## src/rtl/dmem_arbiter_if.sv

```systemverilog
// Bus bundle between the two data-memory requesters, the arbiter and dmem.
// The slave modport is the arbiter's view; master is the surrounding environment.
interface dmem_arbiter_if #(
  parameter int AW = 32
);
  logic          req0;
  logic          req1;
  logic          we0;
  logic          we1;
  logic [AW-1:0] adr0;
  logic [AW-1:0] adr1;
  logic [31:0]   wd0;
  logic [31:0]   wd1;
  logic          gnt0;
  logic          gnt1;
  logic          rvalid0;
  logic          rvalid1;
  logic [31:0]   rd0;
  logic [31:0]   rd1;
  logic          mem_we;
  logic [AW-1:0] mem_adr;
  logic [31:0]   mem_wd;
  logic [31:0]   mem_rd;
  logic          misalign;

  modport slave (
    input  req0, req1, we0, we1, adr0, adr1, wd0, wd1, mem_rd,
    output gnt0, gnt1, rvalid0, rvalid1, rd0, rd1,
           mem_we, mem_adr, mem_wd, misalign
  );

  modport master (
    output req0, req1, we0, we1, adr0, adr1, wd0, wd1, mem_rd,
    input  gnt0, gnt1, rvalid0, rvalid1, rd0, rd1,
           mem_we, mem_adr, mem_wd, misalign
  );
endinterface

```

## src/rtl/dmem_arbiter.sv

```systemverilog
// Round-robin, burst-bounded two-port arbiter in front of the single-ported dmem.
// Optional grant/wait statistics counters are enabled by defining DMEM_ARB_STATS_EN.
module dmem_arbiter #(
  parameter int MAX_BURST = 4,
  parameter int AW        = 32
) (
  input  logic          clk,
  input  logic          reset,
  dmem_arbiter_if.slave bus
`ifdef DMEM_ARB_STATS_EN
  ,
  output logic [31:0]   gcnt0,
  output logic [31:0]   gcnt1,
  output logic [31:0]   wcnt
`endif
);

  localparam int             CW       = $clog2(MAX_BURST) + 1;
  localparam logic [CW-1:0]  CNT_LAST = CW'(MAX_BURST - 1);

  typedef enum logic [1:0] {
    IDLE = 2'd0,
    OWN0 = 2'd1,
    OWN1 = 2'd2
  } state_t;

  state_t        state_q;
  state_t        state_d;
  logic          last_q;
  logic          last_d;
  logic [CW-1:0] cnt_q;
  logic [CW-1:0] cnt_d;

  logic          req0_s;
  logic          req1_s;
  logic          gnt0_s;
  logic          gnt1_s;
  logic          own_id_s;
  logic          own_req_s;
  logic          oth_req_s;
  logic [AW-1:0] adr0_s;
  logic [AW-1:0] adr1_s;
  logic [AW-1:0] mem_adr_s;
  logic [31:0]   mem_wd_s;
  logic          mem_we_s;

  logic          rvalid0_q;
  logic          rvalid1_q;
  logic [31:0]   rd0_q;
  logic [31:0]   rd1_q;

  assign req0_s = bus.req0;
  assign req1_s = bus.req1;
  assign adr0_s = bus.adr0;
  assign adr1_s = bus.adr1;

  assign gnt0_s = (state_q == OWN0) & req0_s;
  assign gnt1_s = (state_q == OWN1) & req1_s;

  // View of the current owner and its competitor, used by the next-state logic.
  always_comb begin
    own_id_s  = 1'b0;
    own_req_s = 1'b0;
    oth_req_s = 1'b0;
    if (state_q == OWN1) begin
      own_id_s  = 1'b1;
      own_req_s = req1_s;
      oth_req_s = req0_s;
    end else begin
      own_id_s  = 1'b0;
      own_req_s = req0_s;
      oth_req_s = req1_s;
    end
  end

  // Next-state, last-owner and burst-counter computation.
  always_comb begin
    state_d = state_q;
    last_d  = last_q;
    cnt_d   = cnt_q;
    case (state_q)
      IDLE: begin
        cnt_d = {CW{1'b0}};
        if (req0_s && req1_s) begin
          state_d = last_q ? OWN0 : OWN1;
        end else if (req0_s) begin
          state_d = OWN0;
        end else if (req1_s) begin
          state_d = OWN1;
        end else begin
          state_d = IDLE;
        end
      end
      OWN0, OWN1: begin
        if (oth_req_s && (!own_req_s || (cnt_q == CNT_LAST))) begin
          // Handover goes straight to the other OWN state, no idle bubble.
          state_d = own_id_s ? OWN0 : OWN1;
          cnt_d   = {CW{1'b0}};
          last_d  = own_id_s;
        end else if (!own_req_s) begin
          state_d = IDLE;
          cnt_d   = {CW{1'b0}};
          last_d  = own_id_s;
        end else if (cnt_q == CNT_LAST) begin
          cnt_d = cnt_q;
        end else begin
          cnt_d = cnt_q + {{(CW-1){1'b0}}, 1'b1};
        end
      end
      default: begin
        state_d = IDLE;
        last_d  = 1'b1;
        cnt_d   = {CW{1'b0}};
      end
    endcase
  end

  // Arbitration state registers.
  always_ff @(posedge clk or negedge reset) begin
    if (!reset) begin
      state_q <= IDLE;
      last_q  <= 1'b1;
      cnt_q   <= {CW{1'b0}};
    end else begin
      state_q <= state_d;
      last_q  <= last_d;
      cnt_q   <= cnt_d;
    end
  end

  // Memory-side mux; port 0 values are presented when nobody is granted.
  always_comb begin
    mem_adr_s = adr0_s;
    mem_wd_s  = bus.wd0;
    mem_we_s  = 1'b0;
    if (gnt1_s) begin
      mem_adr_s = adr1_s;
      mem_wd_s  = bus.wd1;
      mem_we_s  = bus.we1;
    end else if (gnt0_s) begin
      mem_adr_s = adr0_s;
      mem_wd_s  = bus.wd0;
      mem_we_s  = bus.we0;
    end else begin
      mem_adr_s = adr0_s;
      mem_wd_s  = bus.wd0;
      mem_we_s  = 1'b0;
    end
  end

  // Read-data capture; rd holds until the next read on the same port.
  always_ff @(posedge clk or negedge reset) begin
    if (!reset) begin
      rvalid0_q <= 1'b0;
      rvalid1_q <= 1'b0;
      rd0_q     <= 32'h0000_0000;
      rd1_q     <= 32'h0000_0000;
    end else begin
      rvalid0_q <= gnt0_s & ~bus.we0;
      rvalid1_q <= gnt1_s & ~bus.we1;
      if (gnt0_s && !bus.we0) begin
        rd0_q <= bus.mem_rd;
      end else begin
        rd0_q <= rd0_q;
      end
      if (gnt1_s && !bus.we1) begin
        rd1_q <= bus.mem_rd;
      end else begin
        rd1_q <= rd1_q;
      end
    end
  end

  assign bus.gnt0     = gnt0_s;
  assign bus.gnt1     = gnt1_s;
  assign bus.rvalid0  = rvalid0_q;
  assign bus.rvalid1  = rvalid1_q;
  assign bus.rd0      = rd0_q;
  assign bus.rd1      = rd1_q;
  assign bus.mem_we   = mem_we_s;
  assign bus.mem_adr  = mem_adr_s;
  assign bus.mem_wd   = mem_wd_s;
  // Misaligned accesses are forwarded untouched and only flagged.
  assign bus.misalign = (gnt0_s | gnt1_s) & (mem_adr_s[1:0] != 2'b00);

`ifdef DMEM_ARB_STATS_EN
  logic [31:0] gcnt0_q;
  logic [31:0] gcnt1_q;
  logic [31:0] wcnt_q;
  logic        wait_s;

  assign wait_s = (req0_s & ~gnt0_s) | (req1_s & ~gnt1_s);

  // Wrapping grant and wait cycle counters.
  always_ff @(posedge clk or negedge reset) begin
    if (!reset) begin
      gcnt0_q <= 32'd0;
      gcnt1_q <= 32'd0;
      wcnt_q  <= 32'd0;
    end else begin
      gcnt0_q <= gcnt0_q + {31'd0, gnt0_s};
      gcnt1_q <= gcnt1_q + {31'd0, gnt1_s};
      wcnt_q  <= wcnt_q + {31'd0, wait_s};
    end
  end

  assign gcnt0 = gcnt0_q;
  assign gcnt1 = gcnt1_q;
  assign wcnt  = wcnt_q;
`endif

endmodule
```

## src/flat_wrapper.sv

```systemverilog
// flat-port wrapper written by rule: the top's interface ports become plain ports
module dmem_arbiter_flat 
#(
  parameter int MAX_BURST = 4,
  parameter int AW        = 32
)
  (clk, reset, bus_req0, bus_req1, bus_we0, bus_we1, bus_adr0, bus_adr1, bus_wd0, bus_wd1, bus_mem_rd, bus_gnt0, bus_gnt1, bus_rvalid0, bus_rvalid1, bus_rd0, bus_rd1, bus_mem_we, bus_mem_adr, bus_mem_wd, bus_misalign);
  dmem_arbiter_if #(.AW(AW)) bus_i ();
  input  logic clk;
  input  logic reset;
  input wire logic [$bits(bus_i.req0)-1:0] bus_req0;
  input wire logic [$bits(bus_i.req1)-1:0] bus_req1;
  input wire logic [$bits(bus_i.we0)-1:0] bus_we0;
  input wire logic [$bits(bus_i.we1)-1:0] bus_we1;
  input wire logic [$bits(bus_i.adr0)-1:0] bus_adr0;
  input wire logic [$bits(bus_i.adr1)-1:0] bus_adr1;
  input wire logic [$bits(bus_i.wd0)-1:0] bus_wd0;
  input wire logic [$bits(bus_i.wd1)-1:0] bus_wd1;
  input wire logic [$bits(bus_i.mem_rd)-1:0] bus_mem_rd;
  output wire logic [$bits(bus_i.gnt0)-1:0] bus_gnt0;
  output wire logic [$bits(bus_i.gnt1)-1:0] bus_gnt1;
  output wire logic [$bits(bus_i.rvalid0)-1:0] bus_rvalid0;
  output wire logic [$bits(bus_i.rvalid1)-1:0] bus_rvalid1;
  output wire logic [$bits(bus_i.rd0)-1:0] bus_rd0;
  output wire logic [$bits(bus_i.rd1)-1:0] bus_rd1;
  output wire logic [$bits(bus_i.mem_we)-1:0] bus_mem_we;
  output wire logic [$bits(bus_i.mem_adr)-1:0] bus_mem_adr;
  output wire logic [$bits(bus_i.mem_wd)-1:0] bus_mem_wd;
  output wire logic [$bits(bus_i.misalign)-1:0] bus_misalign;
  assign bus_i.req0 = bus_req0;
  assign bus_i.req1 = bus_req1;
  assign bus_i.we0 = bus_we0;
  assign bus_i.we1 = bus_we1;
  assign bus_i.adr0 = bus_adr0;
  assign bus_i.adr1 = bus_adr1;
  assign bus_i.wd0 = bus_wd0;
  assign bus_i.wd1 = bus_wd1;
  assign bus_i.mem_rd = bus_mem_rd;
  assign bus_gnt0 = bus_i.gnt0;
  assign bus_gnt1 = bus_i.gnt1;
  assign bus_rvalid0 = bus_i.rvalid0;
  assign bus_rvalid1 = bus_i.rvalid1;
  assign bus_rd0 = bus_i.rd0;
  assign bus_rd1 = bus_i.rd1;
  assign bus_mem_we = bus_i.mem_we;
  assign bus_mem_adr = bus_i.mem_adr;
  assign bus_mem_wd = bus_i.mem_wd;
  assign bus_misalign = bus_i.misalign;
  dmem_arbiter #(.MAX_BURST(MAX_BURST), .AW(AW)) u_core (.clk(clk), .reset(reset), .bus(bus_i));
endmodule
```

## config.mk

```make
export PLATFORM = asap7
export DESIGN_NAME = dmem_arbiter_flat
export DESIGN_NICKNAME = d
export VERILOG_FILES = /design/src/rtl/dmem_arbiter_if.sv /design/src/rtl/dmem_arbiter.sv /design/src/flat_wrapper.sv
export SDC_FILE = /design/constraint.sdc
export NUM_CORES = 1
export LEC_CHECK = 0
export ABC_AREA = 1
export BUFFER_PORTS_ARGS = -buffer_cell BUFx4_ASAP7_75t_R
export CORE_MARGIN = 1
export CORE_UTILIZATION = 41
export CORNER = WC
export CTS_CLUSTER_DIAMETER = 8
export CTS_CLUSTER_SIZE = 14
export DETAILED_ROUTE_END_ITERATION = 7
export MAX_ROUTING_LAYER = M5
export PLACE_DENSITY = 0.84
export SYNTH_ARGS = -nofsm -noshare
export SYNTH_HDL_FRONTEND = slang
export SYNTH_SLANG_ARGS = --single-unit
```

## constraint.sdc

```tcl
# times in ps, capacitances in fF
create_clock -name clk -period 378 [get_ports clk]
set_input_delay 56.7 -clock clk [delete_from_list [all_inputs] [get_ports clk]]
set_output_delay 56.7 -clock clk [all_outputs]
set_load 5 [all_outputs]
```

## asap7_excerpts/config.mk

```make
# Excerpt of asap7/config.mk
# The design's config.mk overrides what is set with ?=.
export DONT_USE_CELLS          = *x1p*_ASAP7* *xp*_ASAP7*
export DONT_USE_CELLS          += SDF* ICG*
export MIN_ROUTING_LAYER       ?= M2
export MIN_CLK_ROUTING_LAYER   ?= M4
export MAX_ROUTING_LAYER       ?= M7
```

## asap7_excerpts/tech.lef

```lef
# Excerpt of asap7/lef/asap7_tech_1x_201209.lef
LAYER M1
  TYPE ROUTING ;
  DIRECTION VERTICAL ;
  PITCH 0.036 ;
  WIDTH 0.018 ;
END M1
LAYER M2
  TYPE ROUTING ;
  DIRECTION HORIZONTAL ;
  WIDTH 0.018 ;
  PITCH 0.045 0.036 ;
END M2
LAYER M3
  TYPE ROUTING ;
  DIRECTION VERTICAL ;
  PITCH 0.036 ;
  WIDTH 0.018 ;
END M3
LAYER M4
  TYPE ROUTING ;
  DIRECTION HORIZONTAL ;
  PITCH 0.048 ;
  WIDTH 0.024 ;
END M4
LAYER M5
  TYPE ROUTING ;
  DIRECTION VERTICAL ;
  PITCH 0.048 ;
  WIDTH 0.024 ;
END M5
LAYER M6
  TYPE ROUTING ;
  DIRECTION HORIZONTAL ;
  PITCH 0.064 ;
  WIDTH 0.032 ;
END M6
LAYER M7
  TYPE ROUTING ;
  DIRECTION VERTICAL ;
  PITCH 0.064 ;
  WIDTH 0.032 ;
  TYPE ROUTING ;
  DIRECTION VERTICAL ;
END M7
# Excerpt of asap7/lef/asap7sc7p5t_28_R_1x_220121a.lef
SITE asap7sc7p5t
  CLASS CORE ;
  SIZE 0.054 BY 0.270 ;
END asap7sc7p5t
```

## asap7_excerpts/setRC.tcl

```tcl
# Excerpt of asap7/setRC.tcl
# kohm/um and fF/um, for estimates until the routed wires are extracted.
set_layer_rc -layer M2 -resistance 4.62311E-02 -capacitance 1.84542E-01
set_layer_rc -layer M3 -resistance 3.63251E-02 -capacitance 1.53955E-01
set_layer_rc -layer M4 -resistance 2.03083E-02 -capacitance 1.89434E-01
set_layer_rc -layer M5 -resistance 1.93005E-02 -capacitance 1.71593E-01
set_layer_rc -layer M6 -resistance 1.18619E-02 -capacitance 1.76146E-01
set_layer_rc -layer M7 -resistance 1.25311E-02 -capacitance 1.47030E-01
set_wire_rc -signal -resistance 3.23151E-02 -capacitance 1.73323E-01
set_wire_rc -clock -resistance 5.13971E-02 -capacitance 1.44549E-01
```

## asap7_excerpts/cells.lib

```liberty
/* An excerpt, not the whole library; the values are those that the flow read. It holds, for a
   selection of cell families, the type with the most instances after synthesis (run 1). It also
   covers part of the worst setup path after layout (run 1). Delay tables are given for some arcs of
   that path. Further tables are examples, with their first few index points only. All files have
   the units and conditions of the first. Other cells, attributes and tables are omitted. */
/* asap7/lib/NLDM/asap7sc7p5t_AO_RVT_SS_nldm_211120.lib.gz */
library (asap7sc7p5t_AO_RVT_SS_nldm_211120) {
  delay_model : table_lookup;
  capacitive_load_unit (1,ff);
  leakage_power_unit : "1pW";
  time_unit : "1ps";
  voltage_unit : "1V";
  nom_temperature : 100;
  nom_voltage : 0.63;
  operating_conditions (PVT_0P63V_100C) {
    process : 1;
    temperature : 100;
    voltage : 0.63;
  }
  power_lut_template (power_template_7x7_x1) {
    variable_1 : input_transition_time;
    variable_2 : total_output_net_capacitance;
  }
  cell (AO21x1_ASAP7_75t_R) {
    area : 0.08748;
    leakage_power () {
      value : 1595.57;
    }
    pin (Y) {
      direction : output;
      function : "(A1 * A2) + (B)";
      internal_power () {
        related_pin : "B";
        when : "(!A1 * !A2)";
        rise_power (power_template_7x7_x1) {
          index_1 ("5, 10, 20");
          index_2 ("0.72, 1.44, 2.88");
          values ( \
            "0.0825674, 0.085276, 0.087346", \
            "0.0801757, 0.0829891, 0.0852547", \
            "0.0757783, 0.0782676, 0.0810863" \
          );
        }
      }
    }
    pin (A1) {
      direction : input;
      capacitance : 0.514506;
    }
    pin (A2) {
      direction : input;
      capacitance : 0.528252;
    }
    pin (B) {
      direction : input;
      capacitance : 0.529141;
    }
  }
}
/* asap7/lib/NLDM/asap7sc7p5t_INVBUF_RVT_SS_nldm_220122.lib.gz */
library (asap7sc7p5t_INVBUF_RVT_SS_nldm_211120) {
  lu_table_template (delay_template_7x7_x1) {
    variable_1 : input_net_transition;
    variable_2 : total_output_net_capacitance;
  }
  cell (BUFx12f_ASAP7_75t_R) {
    area : 0.26244;
    pin (Y) {
      direction : output;
      function : "A";
      timing () {
        related_pin : "A";
        timing_sense : positive_unate;
        timing_type : combinational;
        cell_rise (delay_template_7x7_x1) {
          index_1 ("5, 10, 20, 40, 80, 160, 320");
          index_2 ("5.76, 11.52, 23.04, 46.08, 92.16, 184.32, 368.64");
          values ( \
            "20.9181, 24.8557, 31.7963, 44.8584, 70.4563, 121.402, 223.122", \
            "22.8209, 26.7596, 33.6961, 46.7635, 72.3666, 123.319, 225.032", \
            "26.4584, 30.3715, 37.3318, 50.3473, 75.9606, 126.935, 228.668", \
            "32.95, 36.8993, 43.8158, 56.9376, 82.5666, 133.532, 235.264", \
            "42.113, 46.1799, 53.2984, 66.4738, 92.1066, 143.016, 244.75", \
            "54.9534, 59.3618, 66.6964, 79.9182, 105.558, 156.542, 258.21", \
            "72.1665, 77.2751, 85.1705, 98.586, 124.202, 175.113, 277.101" \
          );
        }
      }
    }
    pin (A) {
      direction : input;
      capacitance : 2.17579;
    }
  }
  cell (CKINVDCx16_ASAP7_75t_R) {
    area : 0.4374;
    pin (Y) {
      direction : output;
      function : "!A";
      timing () {
        related_pin : "A";
        timing_sense : negative_unate;
        timing_type : combinational;
        cell_fall (delay_template_7x7_x1) {
          index_1 ("5, 10, 20, 40, 80, 160, 320");
          index_2 ("11.52, 23.04, 46.08, 92.16, 184.32, 368.64, 737.28");
          values ( \
            "8.72171, 12.4297, 19.752, 34.3155, 63.397, 121.556, 237.825", \
            "10.5619, 14.344, 21.6111, 36.1535, 65.16, 123.265, 239.553", \
            "13.7445, 17.9478, 25.4014, 39.6651, 68.9837, 126.956, 243.326", \
            "18.2616, 24.1561, 32.7632, 47.4005, 76.4209, 134.411, 250.591", \
            "24.3905, 32.6823, 44.7526, 62.6506, 91.9266, 149.801, 265.257", \
            "32.5983, 44.1488, 60.7769, 85.7236, 122.101, 181.108, 296.448", \
            "43.4415, 59.474, 83.0869, 118.137, 168.319, 241.308, 357.612" \
          );
        }
      }
    }
    pin (A) {
      direction : input;
      capacitance : 8.87596;
    }
  }
  cell (INVx1_ASAP7_75t_R) {
    area : 0.04374;
    leakage_power () {
      value : 707.158;
    }
    pin (Y) {
      direction : output;
      function : "!A";
    }
    pin (A) {
      direction : input;
      capacitance : 0.578766;
    }
  }
}
/* asap7/lib/NLDM/asap7sc7p5t_SEQ_RVT_SS_nldm_220123.lib */
library (asap7sc7p5t_SEQ_RVT_SS_nldm_220123) {
  lu_table_template (delay_template_7x7) {
    variable_1 : input_net_transition;
    variable_2 : total_output_net_capacitance;
  }
  power_lut_template (passive_power_template_7x1) {
    variable_1 : input_transition_time;
  }
  cell (DFFASRHQNx1_ASAP7_75t_R) {
    area : 0.37908;
    leakage_power () {
      value : 4004.39;
    }
    pin (QN) {
      direction : output;
      function : "IQN";
      timing () {
        related_pin : "CLK";
        timing_sense : non_unate;
        timing_type : rising_edge;
        cell_fall (delay_template_7x7) {
          index_1 ("5, 10, 20, 40, 80, 160, 320");
          index_2 ("0.72, 1.44, 2.88, 5.76, 11.52, 23.04, 46.08");
          values ( \
            "80.3453, 89.6984, 103.894, 124.444, 157.11, 215.258, 327.35", \
            "82.1774, 91.5516, 105.75, 126.286, 158.988, 217.08, 329.112", \
            "85.879, 95.2297, 109.433, 129.978, 162.66, 220.817, 332.963", \
            "92.7843, 102.134, 116.347, 136.878, 169.595, 227.733, 339.94", \
            "103.8, 113.186, 127.4, 147.952, 180.674, 238.76, 350.848", \
            "119.48, 128.851, 143.06, 163.615, 196.357, 254.443, 366.515", \
            "141.763, 151.05, 165.217, 185.76, 218.484, 276.574, 388.898" \
          );
        }
      }
    }
    pin (CLK) {
      direction : input;
      capacitance : 0.433982;
      internal_power () {
        when : "(!D * !RESETN * !SETN * !QN)";
        rise_power (passive_power_template_7x1) {
          index_1 ("5, 10, 20");
          values ( \
            "0.212268, 0.210696, 0.208206" \
          );
        }
      }
    }
    pin (D) {
      direction : input;
      capacitance : 0.527811;
    }
    pin (RESETN) {
      direction : input;
      capacitance : 0.704025;
    }
    pin (SETN) {
      direction : input;
      capacitance : 1.02641;
    }
    ff (IQN,IQNN) {
      clear : "!SETN";
      clocked_on : "CLK";
      next_state : "!D";
      preset : "!RESETN";
    }
  }
}
/* asap7/lib/NLDM/asap7sc7p5t_SIMPLE_RVT_SS_nldm_211120.lib.gz */
library (asap7sc7p5t_SIMPLE_RVT_SS_nldm_211120) {
  cell (NOR2x1_ASAP7_75t_R) {
    area : 0.08748;
    leakage_power () {
      value : 1352.53;
    }
    pin (Y) {
      direction : output;
      function : "(!A * !B)";
    }
    pin (A) {
      direction : input;
      capacitance : 0.940205;
    }
    pin (B) {
      direction : input;
      capacitance : 0.955654;
    }
  }
}
```

* The excerpt's cells in the synthesized netlist (run 1)
** Cells by type
- INVx1 :: number 108, area 4.724 sq um
- AO21x1 :: number 83, area 7.261 sq um
- DFFASRHQNx1 :: number 72, area 27.294 sq um
- NOR2x1 :: number 67, area 5.861 sq um
- BUFx12f :: number 7, area 1.837 sq um
- types not in the excerpt (21) :: number 170, area 16.650 sq um
- all cells :: number 507, area 63.627 sq um

* Slew, load and delay along the final worst setup path (run 1)
Loads are pin plus wire capacitance. Wire resistance can move a delay away from a plain table lookup.
** Start of the path
- Kind :: register to output
- Clock arrival at the launching flip-flop :: 90.7 ps
** Arcs
- DFFASRHQNx1 :: timing arc CLK to QN, edge in and out rise to fall, wire delay to the input 0.0 ps, slew at the input 35.8 ps, fanout 2, load 2.27 fF, arc delay 108.8 ps
- INVx3 :: timing arc A to Y, edge in and out fall to rise, wire delay to the input 0.2 ps, slew at the input 54.5 ps, fanout 2, load 1.54 fF, arc delay 18.9 ps
- AND3x4 :: timing arc B to Y, edge in and out rise to rise, wire delay to the input 0.1 ps, slew at the input 22.1 ps, fanout 4, load 5.54 fF, arc delay 49.7 ps
- BUFx12f :: timing arc A to Y, edge in and out rise to rise, wire delay to the input 0.6 ps, slew at the input 32.6 ps, fanout 5, load 17.08 fF, arc delay 37.2 ps
- CKINVDCx16 :: timing arc A to Y, edge in and out rise to fall, wire delay to the input 1.5 ps, slew at the input 29.7 ps, fanout 63, load 41.91 fF, arc delay 21.8 ps
- AO21x2 :: timing arc A2 to Y, edge in and out fall to fall, wire delay to the input 14.4 ps, slew at the input 59.1 ps, fanout 1, load 0.55 fF, arc delay 47.6 ps
- BUFx4 :: timing arc A to Y, edge in and out fall to fall, wire delay to the input 0.0 ps, slew at the input 14.4 ps, fanout 1, load 5.44 fF, arc delay 47.5 ps
** At the end point
- Data arrival time :: 439.7 ps
- Data required time :: 321.3 ps
- Setup slack :: -118.4 ps

==> results of run 1 <==
[timing repair]
action,in CTS,in global routing
hold buffers,1,0
endpoints found under the hold margin,42,0
gates cloned,2,6
setup endpoints to repair,123,122
gates resized for setup,84,76
pin swaps,6,8
setup buffers,3,7
[cell usage in the layout (no fill, tap or decap)]
master	netlist	final
INVx1	108	106
CKINVDCx16	0	1
INVx3	1	2
OA22x2	1	1
CKINVDCx5p33	0	1
AND3x1	4	2
BUFx10	0	2
TIEHIx1	1	72
AOI211x1	1	1
INVx5	1	1
NOR2x2	1	20
INVx2	3	4
AO21x2	45	100
AOI21x1	5	5
BUFx2	4	13
BUFx4f	4	11
NOR3x1	1	1
NAND2x1	7	6
NOR2x1	67	48
BUFx6f	6	64
AO21x1	83	28
NAND3x2	0	1
BUFx3	9	7
BUFx4	0	251
OA21x2	2	2
BUFx12f	7	8
NAND2x2	3	4
BUFx8	0	1
AND3x4	0	2
INVx4	0	2
DFFASRHQNx1	72	72
OAI21x1	5	5
AND2x2	65	65
[registers in the layout, indices dropped and copies added, names as in the netlist]
| name | cells |
|---|---|
| u_core.state_q | 2 |
| u_core.bus.rd0 | 32 |
| u_core.bus.rvalid1 | 1 |
| u_core.bus.rd1 | 32 |
| u_core.cnt_q | 3 |
| u_core.last_q | 1 |
| u_core.bus.rvalid0 | 1 |
[stage by stage]
stage,utilization [%],instance area (um2)
floorplan,-,69.1
global placement,66.7,101
detailed placement,66.7,101
CTS,69.6,105
global route,72.2,109
finish,72.2,109
[worst max-delay path by stage]
| stage | cells past startpoint | startpoint | slack [ps] | to |
|---|---|---|---|---|
| final | 6 | u_core.state_q[1] | -118 | bus_mem_adr[8] |
| after global routing | 6 | u_core.state_q[1] | -132 | bus_mem_adr[8] |
| after CTS | 6 | u_core.state_q[0] | -109 | bus_mem_wd[23] |
| after detailed placement | 6 | u_core.state_q[1] | -44 | bus_mem_adr[10] |
| after global placement | 6 | u_core.state_q[1] | -41 | bus_mem_adr[10] |
| after floorplan | 7 | u_core.state_q[1] | -35 | bus_mem_wd[14] |
[cells by family (layout without fill, tap and decap cells)]
family                 after synthesis  after routing  synth area share [%]
buffers and inverters              143            474                  14.7
other                                1             72                0.0687
AND/OR/NAND/NOR                    149            149                  21.1
flip-flops                          72             72                  42.9
AO/OA/AOI/OAI                      142            142                  21.3
[routing by layer]
metal  global-route usage, %  vias to the layer above  routed length, um
M6                         -                        0                  0
M7                         -                        -                  0
M4                      8.26                      163                333
M1                         -                     2251                  -
M2                      20.7                     2898                636
M5                      4.48                        0                145
M3                      20.3                      494                856
[area by class of cell]
| type | count | share of cell area, % |
|---|---|---|
| Tap cell | 90 | 2.41 |
| Inverter | 113 | 5.01 |
| Clock inverter | 4 | 0.549 |
| Timing Repair Buffer | 345 | 35.8 |
| Multi-Input combinational cell | 291 | 26.9 |
| Clock buffer | 12 | 1.38 |
| Sequential cell | 72 | 25.1 |
| Tie cell | 72 | 2.89 |
[power groups by stage]
stage	Clock [mW]	Combinational, mW	Sequential [mW]
global route	0.135	0.888	0.317
finish	0.128	0.858	0.313
global placement	0	0.790	0.316
CTS	0.129	0.823	0.314
detailed placement	0	0.793	0.318
floorplan	0	0.529	0.315
==> impl_metrics.ini, run 1 <==
[timing]
finClkSkew_ps = 6.24
rsz0062_at_grt = yes
holdWs_ps = 9.03
worstMarginPinSlew_ps = 170
fmax_mhz = 2010
finalWorstSetupSlack_ps = -118
period_needed_ps = 496
hold_viol = 0
setup_viol = 122
timing.final.crit_share_pct = 131
tns_ps = -8120
max-slew-margin-rel_pct = 47.0
drv_slew = 0

[run]
cap_violations = 0

[detailed_routing]
num_vias = 5806
drt-pass1-iter-count = 4
drt_iter0_markers = 101
via_per_inst = 5.81
ant_nets = 0
wirelength_um = 1970
drt-wirelength-per-cell_um = 1.97
drcViolationCount = 0

[power]
power.share.clock_pct = 9.8
p_int_uw = 762
seqPwrFrac_pct = 24.1
p_per_area_nw_per_um2 = 11900
p_comb_share_pct = 66.1
p_sw_share_pct = 41.2
p_switching_uw = 535
irDropWorstVdd_uv = 3450
p_leak_nw = 1490
power_mw = 1.30

[floorplan]
chipWidth_um = 14.5
core-area_um2 = 151
die-area_um2 = 209
io_pins = 300
core.rowCount = 45
start_util_pct = 42.2
dieHeight_um = 14.5

[logic_synthesis]
synthCells = 507
ys.flop_type = DFFASRHQNx1
yosys.area.top_type = DFFASRHQNx1
synth.most_common_cell = INVx1
yosys_warnings = 1
seq_area_frac_synth_pct = 42.9
ys_top_cells_by_count = 108 x INVx1, 83 x AO21x1, 72 x DFFASRHQNx1
ys_top_cells_by_area = DFFASRHQNx1 43%, AO21x1 11%, NOR2x1 9.2%
yosysUniqueCellTypes = 26
ys_ff_latch = 72
async_flop_share_pct = 100
yosysTopAreaCellShare_pct = 42.9
netlist_area_um2 = 63.6
avgSynthCellArea_um2 = 0.125

[grt]
grt_max_degree = 64
grt-ovfl-total = 0
grt_pass1_wl_um = 2870
grtUsageTotal_pct = 14.1
grt_pass1_vias = 5706

[layout]
multi_input_area_um2 = 29.3
n_antenna_cell = 0
layout.nets = 1070
regArea_um2 = 27.3
drive_gt1_share_pct = 61.9
area_growth_pct = 71.1
final_cells = 999
nFillCells = 788

[cts]
clkTransAtPathRegs_ps = 36
htree_levels = 3
cts_sinks = 72
clk_latency_ps = 91
clock_path_buffers = 2
cts_root_buf = BUFx4
cts_buffers = 9
cts_tree = built

[setup_path]
critPathMaxFanout = 63
crit_chain = INVx3 -> AND3x4 -> BUFx12f -> CKINVDCx16 -> AO21x2 -> BUFx4
worstSetupPathType = reg -> out
rr_startpoint = u_core.state_q[1]
path_delay_family = buffers and inverters
endpoint_kind = output pin
worstSetupStartpointType = flop
r2r_cells = 8
required_ps = 321
regToRegSetupSlack_ps = -26
crit_buf_inv = 4
critPathSlowestCell = DFFASRHQNx1
worst_path_largest_cell_delay_ps = 109
timing.rr.end = u_core.bus.rd0[26]
crit_arrival_ps = 440

[placement]
place_ws_ps = -44.2
io_buffers = 299
place_hpwl_um = 1590
dp.cells = 964
gp_congestion = 0.732

[outcome]
violations = setup timing
status = finished, violations left

[hold_path]
hold_path_class = in -> async
No activity file was read; power rests on OpenSTA's default activity.
==> run 2: changes to the inputs <==
SETUP_SLACK_MARGIN = 5.0   (was default)
==> impl_metrics.ini, run 2 (same netlist as run 1, synthesis figures left out) <==
[outcome]
status = finished, violations left
violations = setup timing

[timing]
period_needed_ps = 496
setup_viol = 122
rsz0062_at_grt = yes
worstMarginPinSlew_ps = 172
fmax_mhz = 2020
hold_viol = 0
timing.final.crit_share_pct = 131
finClkSkew_ps = 5.49
finalWorstSetupSlack_ps = -118
drv_slew = 0
max-slew-margin-rel_pct = 46.4

[floorplan]
core.rowCount = 45
die-area_um2 = 209
io_pins = 300
start_util_pct = 42.2
core-area_um2 = 151
dieHeight_um = 14.5
chipWidth_um = 14.5

[placement]
place_area_um2 = 101
place_hpwl_um = 1590
dp.cells = 964
io_buffers = 299
gp_congestion = 0.732
place_ws_ps = -44.2

[cts]
cts_tree = built
cts_root_buf = BUFx4
cts_buffers = 9
clock_path_buffers = 2
cts_sinks = 72
htree_levels = 3
clk_latency_ps = 91
clkTransAtPathRegs_ps = 36

[detailed_routing]
drt-wirelength-per-cell_um = 1.98
drt_iter0_markers = 124
wirelength_um = 1970
via_per_inst = 5.88
drcViolationCount = 0
ant_nets = 0
num_vias = 5841
drt-pass1-iter-count = 4

[run]
cap_violations = 0

[layout]
area_growth_pct = 70.3
final_cells = 994
final_common_cell = BUFx4
nFillCells = 785
layout.nets = 1065
final_cell_mix = 251 x BUFx4, 106 x INVx1, 100 x AO21x2
fin_util_pct = 71.8
drive_gt1_share_pct = 61.7
n_antenna_cell = 0
fin_area_um2 = 108

[setup_path]
required_ps = 321
worstSetupStartpointType = flop
worstSetupPathType = reg -> out
endpoint_kind = output pin
critPathMaxFanout = 63
crit_arrival_ps = 439

[power]
p_leak_nw = 1470
irDropWorstVdd_uv = 3570
p_per_area_nw_per_um2 = 12000
power_mw = 1.30

[grt]
grt-ovfl-total = 0
grtUsageTotal_pct = 14.1
grt_max_degree = 64
grt_pass1_vias = 5707
grt_pass1_wl_um = 2870

[hold_path]
hold_path_class = in -> async
run 2: cell count changes in the layout (fill, tap and decap cells not counted):
cell | before | now
BUFx2 | 13 | 11
BUFx3 | 7 | 5
BUFx12f | 8 | 7
BUFx4f | 11 | 10
BUFx6f | 64 | 65
run 2: critical path, cell delays in order, from the launching register on:
cell         delay [ps]
DFFASRHQNx1         109
INVx3                19
AND3x4               50
BUFx12f              37
CKINVDCx16           22
AO21x2               48
BUFx4                47
run 2: path summary, 6_finish.rpt:
| path | startpoint | endpoint | slack [ps] | depth (start not counted) |
|---|---|---|---|---|
| worst max-delay path | u_core.state_q[1] | bus_mem_adr[8] | -118 | 6 |
| worst min-delay path | reset | u_core.bus.rd1[26] | 9 | 2 |
| worst max register to register | u_core.state_q[1] | u_core.bus.rd1[4] | -24 | 8 |
| worst min register to register | u_core.last_q | u_core.last_q | 89 | 1 |
| max in group asynchronous | reset | u_core.bus.rd1[9] | 236 | 3 |
| min in group clk | bus_mem_rd[5] | u_core.bus.rd1[5] | 35 | 4 |
run 2: layer usage:
layer  global-route usage (%)  vias up  wire length [um]
M6                          -        0                 0
M2                       20.7     2920               631
M4                       8.26      161               342
M3                       20.3      518               848
M1                          -     2242                 -
M7                          -        -                 0
M5                       4.48        0               143
run 2: repair_timing:
item | CTS | global route
pin swaps | 7 | 6
hold buffers | 1 | 0
hold endpoints to repair | 42 | 0
setup endpoints to repair | 133 | 131
resized for setup | 84 | 77
setup buffers | 3 | 3
cloned | 2 | 5
run 2: power breakdown:
part	switching, mW	leakage (nW)	total, mW	internal (mW)
Sequential	0.0261	162	0.313	0.287
Combinational	0.444	1280	0.855	0.410
Clock	0.0647	33.1	0.127	0.0628
run 2: through the flow:
stage               hold WS, ps  TNS (ps)
finish                     9.09     -8051
global route               8.43     -9537
CTS                        13.7     -7278
detailed placement         86.3     -3298
global placement           87.3     -3117
floorplan                  13.9     -2254
run 2: final cells by class:
class / count / area [um2] / share of cell area, %
clock buffer: 12 / 1.50 / 1.39
clock inverter: 4 / 0.598 / 0.552
timing repair buffer: 340 / 38.4 / 35.5
inverter: 113 / 5.45 / 5.03
multi-input combinational: 291 / 29.3 / 27.0
tie: 72 / 3.15 / 2.91
tap: 90 / 2.62 / 2.42
sequential: 72 / 27.3 / 25.2
